**src/rtl/fmiller_pkg.sv**
```systemverilog
// Shared constants for the frame-level receive controller around fmiller_decoder.
package fmiller_pkg;

    localparam int          BYTE_W        = 8;
    localparam int          SYNC_W_DEF    = 16;
    localparam logic [15:0] SYNC_WORD_DEF = 16'hD391;
    localparam int          MAX_LEN_DEF   = 64;

    // Controller state encoding, kept as plain constants for legacy tools.
    typedef logic [2:0] state_t;
    localparam state_t ST_IDLE = 3'd0;
    localparam state_t ST_HUNT = 3'd1;
    localparam state_t ST_LEN  = 3'd2;
    localparam state_t ST_DATA = 3'd3;
    localparam state_t ST_DONE = 3'd4;

    // Busy covers the part of a frame after sync where bits are being consumed.
    function automatic logic is_busy(input state_t s);
        return (s == ST_LEN) || (s == ST_DATA);
    endfunction

endpackage

```
**src/rtl/fmiller_byte_buf.sv**
```systemverilog
// Single-entry valid/ready output register. A byte offered while the register
// is still full and not being drained is dropped and flagged in a sticky ovf.
module fmiller_byte_buf
    import fmiller_pkg::*;
(
    input  logic              clk2x,
    input  logic              rst_n,
    input  logic              flush,
    input  logic              load,
    input  logic [BYTE_W-1:0] load_data,
    input  logic              load_last,
    input  logic              ovf_clr,
    input  logic              out_ready,
    output logic [BYTE_W-1:0] out_data,
    output logic              out_valid,
    output logic              out_last,
    output logic              ovf
);

    logic [BYTE_W-1:0] data_r;
    logic              valid_r;
    logic              last_r;
    logic              ovf_r;
    logic              can_load_s;
    logic              accept_s;

    // Slot is free when empty or being drained this very cycle.
    always_comb begin
        can_load_s = (!valid_r) || out_ready;
        accept_s   = valid_r && out_ready;
    end

    // Output register: a new load wins over a same-cycle drain.
    always_ff @(posedge clk2x or negedge rst_n) begin
        if (!rst_n) begin
            data_r  <= 8'h00;
            valid_r <= 1'b0;
            last_r  <= 1'b0;
            ovf_r   <= 1'b0;
        end else if (flush) begin
            valid_r <= 1'b0;
            last_r  <= 1'b0;
        end else begin
            if (load && can_load_s) begin
                data_r  <= load_data;
                last_r  <= load_last;
                valid_r <= 1'b1;
            end else if (accept_s) begin
                valid_r <= 1'b0;
                last_r  <= 1'b0;
            end else begin
                valid_r <= valid_r;
            end
            if (ovf_clr) begin
                ovf_r <= 1'b0;
            end else if (load && !can_load_s) begin
                ovf_r <= 1'b1;
            end else begin
                ovf_r <= ovf_r;
            end
        end
    end

    assign out_data  = data_r;
    assign out_valid = valid_r;
    assign out_last  = last_r;
    assign ovf       = ovf_r;

endmodule

```
**src/rtl/fmiller_rx_ctrl.sv**
```systemverilog
// Frame receive controller: hunts for a sync word in the decoded bit stream,
// reads a length byte, then assembles MSB-first payload bytes for downstream.
module fmiller_rx_ctrl
    import fmiller_pkg::*;
#(
    parameter int                SYNC_W    = SYNC_W_DEF,
    parameter logic [SYNC_W-1:0] SYNC_WORD = SYNC_WORD_DEF,
    parameter int                MAX_LEN   = MAX_LEN_DEF
) (
    input  logic              clk2x,
    input  logic              rst_n,
    input  logic              en,
    input  logic              bit_stb,
    input  logic              dec_bit,
    output logic              dec_enable,
    output logic [BYTE_W-1:0] out_data,
    output logic              out_valid,
    input  logic              out_ready,
    output logic              out_last,
    output logic              frame_start,
    output logic              frame_done,
    output logic              frame_err,
    output logic              ovf,
    output logic              busy
);

    localparam logic [7:0] MAX_LEN_B = MAX_LEN[7:0];

    state_t            state_r, state_nxt_s;
    logic [SYNC_W-1:0] sync_sh_r, sync_nxt_s;
    logic [7:0]        byte_sh_r, byte_nxt_s;
    logic [2:0]        bit_cnt_r;
    logic [7:0]        byte_cnt_r;
    logic [7:0]        len_r;
    logic              dec_enable_r, busy_r;
    logic              frame_start_r, frame_done_r, frame_err_r;
    logic              start_s, done_s, err_s, load_s, clr_sync_s;
    logic              byte_done_s, last_byte_s, shift_en_s;

    // Next-state and per-cycle event decode; en low overrides everything.
    always_comb begin
        state_nxt_s = state_r;
        start_s     = 1'b0;
        done_s      = 1'b0;
        err_s       = 1'b0;
        load_s      = 1'b0;
        clr_sync_s  = 1'b0;
        sync_nxt_s  = {sync_sh_r[SYNC_W-2:0], dec_bit};
        byte_nxt_s  = {byte_sh_r[6:0], dec_bit};
        byte_done_s = bit_stb && (bit_cnt_r == 3'd7);
        last_byte_s = (byte_cnt_r == (len_r - 8'd1));
        shift_en_s  = en && bit_stb && is_busy(state_r);
        if (!en) begin
            state_nxt_s = ST_IDLE;
            clr_sync_s  = 1'b1;
        end else begin
            case (state_r)
                ST_IDLE: state_nxt_s = ST_HUNT;
                ST_HUNT: begin
                    if (bit_stb && (sync_nxt_s == SYNC_WORD)) begin
                        state_nxt_s = ST_LEN;
                        start_s     = 1'b1;
                    end else begin
                        state_nxt_s = ST_HUNT;
                    end
                end
                ST_LEN: begin
                    if (!byte_done_s) begin
                        state_nxt_s = ST_LEN;
                    end else if (byte_nxt_s == 8'd0) begin
                        state_nxt_s = ST_DONE;
                        done_s      = 1'b1;
                    end else if (byte_nxt_s > MAX_LEN_B) begin
                        state_nxt_s = ST_HUNT;
                        err_s       = 1'b1;
                        clr_sync_s  = 1'b1;
                    end else begin
                        state_nxt_s = ST_DATA;
                    end
                end
                ST_DATA: begin
                    if (byte_done_s) begin
                        load_s = 1'b1;
                        if (last_byte_s) begin
                            state_nxt_s = ST_DONE;
                            done_s      = 1'b1;
                        end else begin
                            state_nxt_s = ST_DATA;
                        end
                    end else begin
                        state_nxt_s = ST_DATA;
                    end
                end
                ST_DONE: begin
                    state_nxt_s = ST_HUNT;
                    clr_sync_s  = 1'b1;
                end
                default: begin
                    state_nxt_s = ST_IDLE;
                    clr_sync_s  = 1'b1;
                end
            endcase
        end
    end

    // State, counters, shift registers and registered status pulses.
    always_ff @(posedge clk2x or negedge rst_n) begin
        if (!rst_n) begin
            state_r       <= ST_IDLE;
            sync_sh_r     <= '0;
            byte_sh_r     <= 8'h00;
            bit_cnt_r     <= 3'd0;
            byte_cnt_r    <= 8'd0;
            len_r         <= 8'd0;
            dec_enable_r  <= 1'b0;
            busy_r        <= 1'b0;
            frame_start_r <= 1'b0;
            frame_done_r  <= 1'b0;
            frame_err_r   <= 1'b0;
        end else begin
            state_r       <= state_nxt_s;
            dec_enable_r  <= (state_nxt_s != ST_IDLE);
            busy_r        <= is_busy(state_nxt_s);
            frame_start_r <= start_s;
            frame_done_r  <= done_s;
            frame_err_r   <= err_s;
            if (clr_sync_s) begin
                sync_sh_r <= '0;
            end else if (en && bit_stb && (state_r == ST_HUNT)) begin
                sync_sh_r <= sync_nxt_s;
            end else begin
                sync_sh_r <= sync_sh_r;
            end
            if (!en || start_s) begin
                bit_cnt_r <= 3'd0;
            end else if (shift_en_s) begin
                bit_cnt_r <= bit_cnt_r + 3'd1;
            end else begin
                bit_cnt_r <= bit_cnt_r;
            end
            if (shift_en_s) begin
                byte_sh_r <= byte_nxt_s;
            end
            if (start_s) begin
                byte_cnt_r <= 8'd0;
            end else if (load_s) begin
                byte_cnt_r <= byte_cnt_r + 8'd1;
            end
            if (en && (state_r == ST_LEN) && byte_done_s) begin
                len_r <= byte_nxt_s;
            end
        end
    end

    fmiller_byte_buf u_buf (
        .clk2x     (clk2x),
        .rst_n     (rst_n),
        .flush     (!en),
        .load      (load_s),
        .load_data (byte_nxt_s),
        .load_last (last_byte_s),
        .ovf_clr   (start_s),
        .out_ready (out_ready),
        .out_data  (out_data),
        .out_valid (out_valid),
        .out_last  (out_last),
        .ovf       (ovf)
    );

    assign dec_enable  = dec_enable_r;
    assign busy        = busy_r;
    assign frame_start = frame_start_r;
    assign frame_done  = frame_done_r;
    assign frame_err   = frame_err_r;

endmodule

```
**config.mk**
```make
export PLATFORM = ihp-sg13g2
export DESIGN_NAME = fmiller_rx_ctrl
export DESIGN_NICKNAME = d
export VERILOG_FILES = /design/src/rtl/fmiller_pkg.sv /design/src/rtl/fmiller_byte_buf.sv /design/src/rtl/fmiller_rx_ctrl.sv
export SDC_FILE = /design/constraint.sdc
export NUM_CORES = 1
export LEC_CHECK = 0
export ABC_AREA = 1
export BUFFER_PORTS_ARGS = -buffer_cell sg13g2_buf_1
export CORE_UTILIZATION = 59
export DETAILED_ROUTE_END_ITERATION = 6
export GPL_ROUTABILITY_DRIVEN = 0
export GPL_TIMING_DRIVEN = 1
export PLACE_DENSITY = 0.79
export SLEW_MARGIN = 40
export SYNTH_ARGS = -nofsm -noshare
export SYNTH_HDL_FRONTEND = slang
export SYNTH_SLANG_ARGS = --single-unit
```
**constraint.sdc**
```tcl
create_clock -name clk2x -period 1.35 [get_ports clk2x]
set_input_delay 0.2025 -clock clk2x [delete_from_list [all_inputs] [get_ports clk2x]]
set_output_delay 0.2025 -clock clk2x [all_outputs]
set_load 0.01 [all_outputs]
```
---- Word level (Yosys, flattened, before mapping) ----
Index checks and enable logic that the tools add are counted.
storage, ports and cells
  flip-flop bits (word level) ............. 60
  output and inout port bits .............. 16
  word-level logic and storage cells ...... 97
cells by class
  $add $sub $neg .......................... 3
  order comparisons ....................... 1
  eq/ne operators ......................... 10
  mux-type cells .......................... 40
  reductions and logical operators ........ 28
operator list
  cell                    count
  $mux W15                2
  $mux W1                 24
  $mux W3                 7
  $eq A16 B16 Y1 const B  1
  $mux W8                 2
  $eq A3 B2 Y1 const B    4
  $pmux W3 S4             1
  $logic_and A1 B1 Y1     10
  $add A8 B1 Y8 const B   1
  $eq A8 B8 Y1            1
  $gt A8 B7 Y1 const B    1
  $logic_not A8 Y1        1
  $reduce_bool A2 Y1      4
  $sub A8 B1 Y8 const B   1
  $eq A3 B3 Y1 const B    2
  $logic_or A1 B1 Y1      4
  $mux W2                 2
  $pmux W1 S2             2
  $reduce_and A2 Y1       2
  $add A3 B1 Y3 const B   1
  $eq A3 B1 Y1 const B    1
  $logic_not A1 Y1        3
  $logic_not A3 Y1        1
  $ne A3 B1 Y1 const B    1
  3 further kinds         3

---- Logic depth before layout (Yosys ltp) ----
Gate-level depths: netlist of the first run.
  depth after elaboration ................. 8
  depth in mapped cells ................... 14

---- Modules after synthesis ----
Synthesis of the first run repeated with hierarchy kept, for this count alone.
unflattened totals
  cell total of the unflattened synthesis .. 340
  area total of the unflattened synthesis .. 5,171.0 um^2
by module, submodules not included
  module            times used  cells each  area an instance (um^2)  seq. area each (um^2)
  fmiller_rx_ctrl   1           287         4,301.9                  2,302.5
  fmiller_byte_buf  1           53          869.1                    538.9

---- Worst setup path before layout of the first run ----
No wires, ideal clock.
  path type ............................... register to register
  start point ............................. reg frame_done (netlist name)
  end point ............................... reg byte_cnt_r[7]
  library setup time ...................... 0.130 ns
  arrival time ............................ 1.112 ns
  slack ................................... 0.108 ns
  cell stages (with the launch flop) ...... 13
  path buffers ............................ 0
  period minus slack after synthesis ...... 1.242 ns
  path through ............................ dfrbpq_1 inv_1 nand3_1 nor2_1 nand2_2 nor2b_2 nand2_2 nor3_2 and2_2 nand2_2 nor2_2 and2_1 nor3_2
RTL lines
  item                    RTL line                RTL
  end signal: assignment  fmiller_rx_ctrl.sv:147  byte_cnt_r <= byte_cnt_r + 8'd1;
  end: declaration        fmiller_rx_ctrl.sv:33   logic [7:0] byte_cnt_r;

==> impl_metrics.env, run 1 <==
export IMPL_status="finished with violations"
export IMPL_violations="max-fanout violations"
export IMPL_yosysWarnings=1
export IMPL_fin_util_pct=71.64
export IMPL_vias_per_cell=5.905
export IMPL_whs_endpoint="u_buf.out_last"
export IMPL_preCtsSetupSlack_ns=0.009238
export IMPL_synth_comb_area_leader="simple AND/OR/NAND/NOR gates"
export IMPL_num_rows=24
export IMPL_hold_ws_ns=0.1171
export IMPL_grt_pass1_vias=2290
export IMPL_critical_path_class="flip-flop to flip-flop"
export IMPL_r2r_end="byte_cnt_r[7]"
export IMPL_hold_violations=0
export IMPL_cts_hold_buf=0
export IMPL_synth_area_leader_cell="dfrbpq_1"
export IMPL_ys_types=27
export IMPL_synth_top_cells_by_count="nand2_1, dfrbpq_1, inv_1, o21ai_1, nor2_1"
export IMPL_wl_mm=8.675
export IMPL_wl_metal4_um=359
export IMPL_syn_inst=325
export IMPL_synthSimpleGateAreaFrac_pct=27.67
export IMPL_fin_skew_ns=0.005159
export IMPL_seq_area_frac_synth_pct=56.13
export IMPL_portBuffers=21
export IMPL_cp_max_fo=3
export IMPL_finalSetupViolations=0
export IMPL_finalSetupTns_ns=0
export IMPL_rsz0062_at_grt="yes"
export IMPL_syn_nets=331
export IMPL_syn_area_sq_um=5062
export IMPL_cp_data_required_time_ns=1.55
export IMPL_overflow=0
export IMPL_drv_fanout=1
export IMPL_worst_slew_pin_slew_ns=0.2235
export IMPL_cts_tree="built"
export IMPL_fin_nets=411
export IMPL_reg2regPathDepth=12
export IMPL_power_mw=3.847
export IMPL_r2r_slack_ns=0.03
export IMPL_period_share_pct=97.55
export IMPL_whs_path_depth=4
export IMPL_drive_above_1_share_pct=12.47
export IMPL_cts_root_buf="buf_4"
export IMPL_clkTransAtPathRegs_ns=0.03
export IMPL_synth_top_cells_by_area="dfrbpq_1, nand2_1, o21ai_1"
export IMPL_antenna_found_initial=0
export IMPL_stdcell_count=409
export IMPL_grt_max_degree=17
export IMPL_min_path_type="primary input to flip-flop"
export IMPL_post_dp_hpwl_mm=6.383
export IMPL_slew_viol_final=0
export IMPL_synth_area_mux_share_pct=0
export IMPL_grt_pass1_wl_mm=13.68
export IMPL_taps=0
export IMPL_wl_metal3_mm=3.521
export IMPL_place_inst=376
export IMPL_core_area_sq_um=8361
export IMPL_die_w_um=127.6
export IMPL_crit_path_start_kind="flip-flop"
export IMPL_yosys_cell_count_top_type="nand2_1"
export IMPL_fin_crit_ns=1.317
export IMPL_route_detailed_drc=0
export IMPL_cts_made_buffers=17
export IMPL_ys_seq_elements=58
export IMPL_synth_top_area_share_pct=56.13
export IMPL_ys_flop_type="dfrbpq_1"
export IMPL_p_leak_nw=180.7
export IMPL_worstPathArrival_ns=1.52
export IMPL_wl_metal2_mm=4.795
export IMPL_min_from="out_ready"
export IMPL_die_area_sq_um=16290
export IMPL_peakVddDrop_uv=5073
export IMPL_place_area_sq_um=5458
export IMPL_maxCapViolations=0
export IMPL_synth_compound_area_share_pct=8.925
export IMPL_synth_xor_area_share_pct=1.434
export IMPL_final_area_sq_um=5989
export IMPL_chipHeight_um=127.6
export IMPL_power_density_nw_per_um2=642.3
export IMPL_clock_fmax_mhz=759.3
export IMPL_diodes=0
export IMPL_clockBufferDepth=2
export IMPL_vias=2415
export IMPL_max_slew_margin_pct=91.09
export IMPL_io_pins=22
export IMPL_avgSynthCellArea_sq_um=15.58
export IMPL_dr_pass1_iters=4
export IMPL_cts_sinks=58
export IMPL_initial_core_util_pct=60.55
export IMPL_grt_usage_pct=7.755
export IMPL_worst_slack_ns=0.03302
export IMPL_area_delta_synth_final_pct=18.32
export IMPL_clock_latency_ns=0.33
export IMPL_wl_per_cell_um=21.21
export IMPL_h_tree_depth=4
export IMPL_drt_iter0_markers=193
export IMPL_crit_path_end_kind="flip-flop"
export IMPL_rr_startpoint="frame_done"
export IMPL_ant_nets=0
placed cells by master (no fill, tap or decap):
master | Yosys | routed
nand4_1 | 4 | 4
nor2_2 | 2 | 4
inv_4 | 0 | 1
nand3b_1 | 4 | 4
and2_1 | 2 | 2
buf_8 | 1 | 18
nand2_2 | 4 | 5
a21o_1 | 2 | 2
inv_2 | 2 | 2
dfrbpq_1 | 58 | 53
nor2b_2 | 1 | 1
o21ai_1 | 31 | 31
nor3_1 | 16 | 15
a21oi_1 | 16 | 16
nor4_2 | 1 | 1
dfrbpq_2 | 0 | 5
inv_1 | 38 | 43
buf_2 | 0 | 6
nor3_2 | 4 | 5
and3_1 | 2 | 2
nor2_1 | 30 | 28
buf_1 | 5 | 59
nor4_1 | 2 | 2
xnor2_1 | 4 | 4
nand2_1 | 78 | 77
buf_4 | 1 | 2
nand3_1 | 12 | 12
nor2b_1 | 3 | 3
and2_2 | 1 | 1
xor2_1 | 1 | 1
layout make-up:
cell class / count / area (sq um)
timing repair buffer: 68 / 544.3
fill: 389 / 2371
multi-input combinational: 220 / 1943
clock buffer: 17 / 391.9
inverter: 40 / 226.8
clock inverter: 6 / 32.66
sequential: 58 / 2850
critical path: stages, from the launching register on:
cell	delay (ns)
dfrbpq_2	0.19
inv_4	0.03
nand3_1	0.10
nor2_1	0.10
nand2_2	0.09
nor2b_2	0.09
nand2_2	0.07
nor3_2	0.11
and2_2	0.14
nand2_2	0.06
nor2_2	0.09
nor2_1	0.06
nor3_2	0.08
sequential cells by signal, summed over array words and instances (netlist names), 3 cells and up:
name / flops
sync_sh_r: 15
byte_cnt_r: 8
len_r: 8
u_buf.out_data: 8
byte_sh_r: 7
bit_cnt_r: 3
worst max-delay path by stage:
stage               startpoint       endpoint  slack [ns]
finish              frame_done  byte_cnt_r[7]        0.03
global route          len_r[1]     dec_enable       -0.07
CTS                   len_r[1]     dec_enable       0.002
detailed placement    len_r[1]     dec_enable       0.009
global placement      len_r[1]     dec_enable        0.02
floorplan           frame_done  byte_cnt_r[7]        0.11
routing by layer:
| metal | part of all wire, % | vias to the layer above | global-route usage [%] |
|---|---|---|---|
| Metal3 | 41 | 69 | 11.73 |
| Metal4 | 4.1 | 0 | 0.3534 |
| Metal1 | - | 1262 | - |
| Metal5 | 0 | - | 0 |
| Metal2 | 55 | 1084 | 19.96 |
what timing repair did:
| item | in CTS | in global routing |
|---|---|---|
| resized for setup | 0 | 11 |
| setup buffers | 0 | 10 |
| endpoints found under the setup margin | 0 | 9 |
power breakdown:
group | switching (mW) | total, mW | internal (mW)
logic | 0.0669 | 0.102 | 0.0351
clock network | 0.495 | 1.40 | 0.904
registers | 0.0106 | 2.35 | 2.34
cells by family after synthesis:
group / Yosys count
AO/OA/AOI/OAI: 49
XOR/XNOR: 5
buffers and inverters: 47
flip-flops: 58
AND/OR/NAND/NOR: 166
Power figures use the tool's default switching activity.
==> run 2: changes to the inputs <==
--- a/config.mk
+++ b/config.mk
@@ -12,6 +12,7 @@
 export GPL_ROUTABILITY_DRIVEN = 0
 export GPL_TIMING_DRIVEN = 1
 export PLACE_DENSITY = 0.79
+export RECOVER_POWER = 100
 export SLEW_MARGIN = 40
 export SYNTH_ARGS = -nofsm -noshare
 export SYNTH_HDL_FRONTEND = slang
==> run 2 against run 1 <==
Compared with the run above:
- power decreased by 0.10%
- critical path type unchanged
- utilization is 0.33 points lower
- non-clock buffer count unchanged
- largest power group unchanged
- the flow still finishes with violations (max-fanout violations)
- register-to-register slack barely moved
- first-iteration DRC count shrank 6.2%
- combinational power is 4% lower
- largest cell class unchanged
- critical endpoint unchanged
==> impl_metrics.env, run 2 (same netlist as run 1, synthesis figures left out) <==
export IMPL_place_inst=376
export IMPL_min_path_type="primary input to flip-flop"
export IMPL_violations="max-fanout violations"
export IMPL_post_dp_hpwl_mm=6.383
export IMPL_h_tree_depth=4
export IMPL_max_slew_margin_pct=90.78
export IMPL_slew_viol_final=0
export IMPL_seqCellArea_sq_um=2850
export IMPL_cts_hold_buf=0
export IMPL_die_area_sq_um=16290
export IMPL_hold_ws_ns=0.1172
export IMPL_rsz0062_at_grt="yes"
export IMPL_taps=0
export IMPL_worstPathArrival_ns=1.52
export IMPL_preCtsSetupSlack_ns=0.009238
export IMPL_cp_data_required_time_ns=1.55
export IMPL_chipHeight_um=127.6
export IMPL_layout_commonest_cell="nand2_1"
export IMPL_grt_use_metal3_pct=11.73
export IMPL_clock_fmax_mhz=759.3
export IMPL_cts_made_buffers=17
export IMPL_fill_cells=394
export IMPL_p_leak_nw=180.9
export IMPL_cts_root_buf="buf_4"
export IMPL_crit_family="simple AND/OR/NAND/NOR gates"
export IMPL_multi_input_area_sq_um=1943
export IMPL_wl_metal3_mm=3.532
export IMPL_drv_fanout=1
export IMPL_vias=2406
export IMPL_power_density_nw_per_um2=644.6
export IMPL_area_delta_synth_final_pct=17.78
export IMPL_status="finished with violations"
export IMPL_worst_slack_ns=0.03303
export IMPL_grt_pass1_wl_mm=13.68
export IMPL_stdcell_count=409
export IMPL_die_w_um=127.6
export IMPL_io_pins=22
export IMPL_grt_usage_pct=7.755
export IMPL_wl_metal2_mm=4.796
export IMPL_cts_tree="built"
export IMPL_cp_slowest_stage_delay_ns=0.19
export IMPL_path_cells="inv_4 > nand3_1 > nor2_1 > nand2_2 > nor2b_2 > nand2_2 > nor3_2 > and2_2 > nand2_2 > nor2_2 > nor2_1 > nor3_2"
export IMPL_critical_path_class="flip-flop to flip-flop"
export IMPL_initial_core_util_pct=60.55
export IMPL_portBuffers=21
export IMPL_grt_max_degree=17
export IMPL_clkTransAtPathRegs_ns=0.03
export IMPL_num_rows=24
export IMPL_clockBufferDepth=2
export IMPL_drive_above_1_share_pct=11.49
export IMPL_maxCapViolations=0
export IMPL_wl_metal4_um=350
export IMPL_use_metal2_pct=19.96
export IMPL_fin_skew_ns=0.005151
export IMPL_hold_violations=0
export IMPL_crit_buf_inv=1
export IMPL_layout_common_cells="nand2_1, buf_1, dfrbpq_1"
export IMPL_cts_sinks=58
export IMPL_grt_pass1_vias=2290
export IMPL_cp_max_fo=3
export IMPL_busiest_layer="Metal2"
export IMPL_route_detailed_drc=0
export IMPL_crit_path_end_kind="flip-flop"
export IMPL_ant_nets=0
export IMPL_fin_crit_ns=1.317
export IMPL_core_area_sq_um=8361
export IMPL_cpMostUsedCell="nand2_2"
export IMPL_antenna_found_initial=0
export IMPL_finalSetupViolations=0
export IMPL_dr_pass1_iters=4
export IMPL_regMostFlops="sync_sh_r"
export IMPL_vias_per_cell=5.883
export IMPL_crit_path_start_kind="flip-flop"
export IMPL_wl_mm=8.679
export IMPL_period_share_pct=97.55
export IMPL_fin_util_pct=71.31
export IMPL_wl_per_cell_um=21.22
export IMPL_metal4_usage_pct=0.3534
export IMPL_overflow=0
export IMPL_clock_latency_ns=0.33
export IMPL_largest_reg_flops=15
export IMPL_fin_nets=411
export IMPL_diodes=0
export IMPL_slowest_stage="dfrbpq_2"
export IMPL_drt_iter0_markers=181
export IMPL_worst_slew_pin_slew_ns=0.2313
export IMPL_peakVddDrop_uv=5080
## run 2: worst paths after layout
kind                                           to               from  depth (start not counted)  slack [ns]
worst max-delay path                byte_cnt_r[7]         frame_done                         12        0.03
worst min-delay path               u_buf.out_last          out_ready                          4        0.12
worst max register to register      byte_cnt_r[7]         frame_done                         12        0.03
worst min register to register  u_buf.out_data[1]  u_buf.out_data[1]                          2        0.29
max in group asynchronous           sync_sh_r[10]              rst_n                          3        0.62
min in group asynchronous            bit_cnt_r[2]              rst_n                          1        0.20
## run 2: worst reg2reg max path: cells and delay by family, from the launching register on
family,cells,stage delay [ns]
buf+inv,1,0.03
flops,1,0.19
simple gates,11,0.99
## run 2: repair_timing
item,in CTS,in global routing
setup endpoints to repair,0,9
setup buffers,0,10
resized for setup,0,11
## run 2: layout make-up
| type | instances | area share, % |
|---|---|---|
| multi-input combinational | 220 | 32.59 |
| timing repair buffer | 68 | 8.673 |
| clock buffer | 17 | 6.573 |
| clock inverter | 6 | 0.5478 |
| inverter | 40 | 3.804 |
| sequential | 58 | 47.81 |
## run 2: stage by stage
| step | total power [mW] | TNS [ns] | instance area [sq um] |
|---|---|---|---|
| after CTS | 3.872 | 0 | 5882 |
| final | 3.843 | 0 | 5962 |
| after floorplan | 2.408 | 0 | 5062 |
| after detailed placement | 2.468 | 0 | 5458 |
| after global placement | 2.466 | 0 | 5458 |
| after global routing | 3.958 | -0.1467 | 5962 |
## run 2: metal layers
metal	vias to the layer above	share of wire (%)
Metal5	-	0
Metal4	0	4.0
Metal1	1263	-
Metal3	66	41
Metal2	1077	55
## run 2: report_power, final
part	internal (mW)	switching, mW
registers	2.34	0.0106
clock network	0.904	0.496
logic	0.0311	0.0665
==> run 3: changes to the inputs <==
--- a/config.mk
+++ b/config.mk
@@ -7,6 +7,7 @@
 export LEC_CHECK = 0
 export ABC_AREA = 1
 export BUFFER_PORTS_ARGS = -buffer_cell sg13g2_buf_1
+export CORE_ASPECT_RATIO = 0.5
 export CORE_UTILIZATION = 59
 export DETAILED_ROUTE_END_ITERATION = 6
 export GPL_ROUTABILITY_DRIVEN = 0
==> run 3 against run 2 <==
Compared with the run above:
- the run ends with max-fanout violations, negative setup slack unresolved
- power hardly changed
- via count increased by 0.42%
- utilization grew 5.5 points
- critical path type unchanged
- highest routed layer is now Metal5
==> impl_metrics.env, run 3 (same netlist as run 1, synthesis figures left out) <==
export IMPL_die_w_um=166.0
export IMPL_maxCapViolations=0
export IMPL_crit_path_end_kind="flip-flop"
export IMPL_area_delta_synth_final_pct=19.82
export IMPL_p_int_mw=3.273
export IMPL_crit_family="simple AND/OR/NAND/NOR gates"
export IMPL_cp_data_required_time_ns=1.54
export IMPL_layout_common_cells="nand2_1, buf_1, dfrbpq_1"
export IMPL_core_area_sq_um=7896
export IMPL_chipHeight_um=100.5
export IMPL_cts_sinks=58
export IMPL_hold_violations=0
export IMPL_antenna_found_initial=0
export IMPL_rsz0062_at_grt="yes"
export IMPL_preCtsSetupSlack_ns=-0.04051
export IMPL_diodes=0
export IMPL_clkPwrFrac_pct=36.2
export IMPL_max_slew_margin_pct=89.39
export IMPL_cp_slowest_stage_delay_ns=0.19
export IMPL_cp_max_fo=5
export IMPL_largest_reg_flops=15
export IMPL_place_inst=376
export IMPL_peakVddDrop_uv=8946
export IMPL_clkTransAtPathRegs_ns=0.03
export IMPL_cts_tree="built"
export IMPL_place_area_sq_um=5472
export IMPL_fin_crit_ns=1.354
export IMPL_period_share_pct=100.3
export IMPL_cts_made_buffers=17
export IMPL_p_switching_mw=0.5710
export IMPL_ant_nets=0
export IMPL_cts_hold_buf=0
export IMPL_drt_iter0_markers=137
export IMPL_final_area_sq_um=6066
export IMPL_overflow=0
export IMPL_critical_path_class="flip-flop to flip-flop"
export IMPL_grt_usage_pct=7.570
export IMPL_finalSetupTns_ns=-0.003548
export IMPL_dr_pass1_iters=4
export IMPL_worst_slew_pin_slew_ns=0.2661
export IMPL_clock_fmax_mhz=738.8
export IMPL_crit_path_start_kind="flip-flop"
export IMPL_finalSetupViolations=1
export IMPL_swShare_pct=14.85
export IMPL_grt_pass1_vias=2366
export IMPL_min_path_type="primary input to flip-flop"
export IMPL_vias_per_cell=5.808
export IMPL_p_comb_share_pct=2.7
export IMPL_power_density_nw_per_um2=633.8
export IMPL_vias=2416
export IMPL_portBuffers=21
export IMPL_drive_above_1_share_pct=13.46
export IMPL_route_detailed_drc=0
export IMPL_grt_max_degree=17
export IMPL_fin_nets=418
export IMPL_io_pins=22
export IMPL_num_rows=16
export IMPL_h_tree_depth=4
export IMPL_cpMostUsedCell="buf_1"
export IMPL_p_leak_nw=151.9
export IMPL_clockBufferDepth=2
export IMPL_worstPathArrival_ns=1.55
export IMPL_slew_viol_final=0
export IMPL_grt_pass1_wl_mm=14.08
export IMPL_stdcell_count=416
export IMPL_initial_core_util_pct=64.11
export IMPL_drv_fanout=1
export IMPL_path_cells="inv_2 > nand4_1 > nor4_2 > buf_1 > a21oi_2 > nand2_2 > nand3_1 > buf_1 > nand3b_1 > o21ai_1"
export IMPL_seq_power_share_pct=61.1
export IMPL_wl_mm=8.721
export IMPL_violations="max-fanout violations, negative setup slack"
export IMPL_taps=0
export IMPL_fin_skew_ns=0.003651
export IMPL_slowest_stage="dfrbpq_2"
export IMPL_crit_buf_inv=3
export IMPL_cts_root_buf="buf_4"
export IMPL_layout_commonest_cell="nand2_1"
export IMPL_status="finished with violations"
export IMPL_die_area_sq_um=16680
export IMPL_wl_per_cell_um=20.96
export IMPL_regMostFlops="sync_sh_r"
export IMPL_clock_latency_ns=0.32
export IMPL_post_dp_hpwl_mm=6.443
export IMPL_worst_slack_ns=-0.003548
## run 3: cell count changes in the layout (fill, tap and decap cells not counted), moves of 2 or more
| cell | delta |
|---|---|
| a21oi_2 | +3 |
| inv_1 | -4 |
| nand2_2 | +3 |
| dfrbpq_1 | +2 |
| buf_1 | +7 |
| dfrbpq_2 | -2 |
| inv_2 | +4 |
| nand2_1 | -3 |
| a21oi_1 | -3 |
## run 3: area by class of cell
| cell class | instances | area, sq um |
|---|---|---|
| timing repair buffer | 75 | 582.4 |
| sequential | 58 | 2847 |
| clock buffer | 17 | 391.9 |
| fill | 332 | 1831 |
| inverter | 40 | 234.1 |
| clock inverter | 6 | 32.66 |
| multi-input combinational | 220 | 1978 |
## run 3: metrics by stage
step | hold slack, ns | util [%] | power, mW
6_report | 0.07278 | 76.82 | 3.844
2_1_floorplan | 0.2678 | - | 2.408
4_1_cts | 0.06127 | 74.89 | 3.866
3_3_place_gp | 0.2740 | 69.30 | 2.466
3_5_place_dp | 0.2794 | 69.30 | 2.471
5_1_grt | 0.06980 | 76.82 | 3.959
## run 3: metal layers
metal,vias up,GRT usage [%],wire length [um],share of wire (%)
Metal5,-,0,10,0.11
Metal4,2,0.08876,407,4.7
Metal3,64,11.23,3553,41
Metal2,1067,20.53,4750,54
Metal1,1283,-,-,-
## run 3: worst paths after layout
kind                               from             to  slack, ns  cells past startpoint
max in group asynchronous         rst_n  byte_cnt_r[6]       0.64                      3
max                        byte_sh_r[2]   sync_sh_r[3]     -0.004                     10
min reg2reg                byte_sh_r[5]   byte_sh_r[6]       0.29                      2
min in group asynchronous         rst_n   bit_cnt_r[2]       0.18                      1
max reg2reg                byte_sh_r[2]   sync_sh_r[3]     -0.004                     10
min                             dec_bit   byte_sh_r[0]       0.07                      3
## run 3: repair_timing
action | CTS | global route
setup buffers | 1 | 16
hold endpoints to repair | 0 | 0
setup endpoints to repair | 3 | 22
pin swaps | 1 | 9
resized for setup | 2 | 22
## run 3: power by group through the flow
| stage | combinational, mW | sequential (mW) | clock, mW |
|---|---|---|---|
| after global routing | 0.117 | 2.35 | 1.49 |
| after detailed placement | 0.104 | 2.37 | 0 |
| after global placement | 0.100 | 2.37 | 0 |
| after CTS | 0.105 | 2.35 | 1.42 |
| after floorplan | 0.0400 | 2.37 | 0 |
| final | 0.105 | 2.35 | 1.39 |
## run 3: worst reg2reg max path, stage by stage, from the launching register on
cell,delay [ns]
dfrbpq_2,0.19
inv_2,0.04
nand4_1,0.16
nor4_2,0.19
buf_1,0.12
a21oi_2,0.04
nand2_2,0.04
nand3_1,0.11
buf_1,0.15
nand3b_1,0.13
o21ai_1,0.05
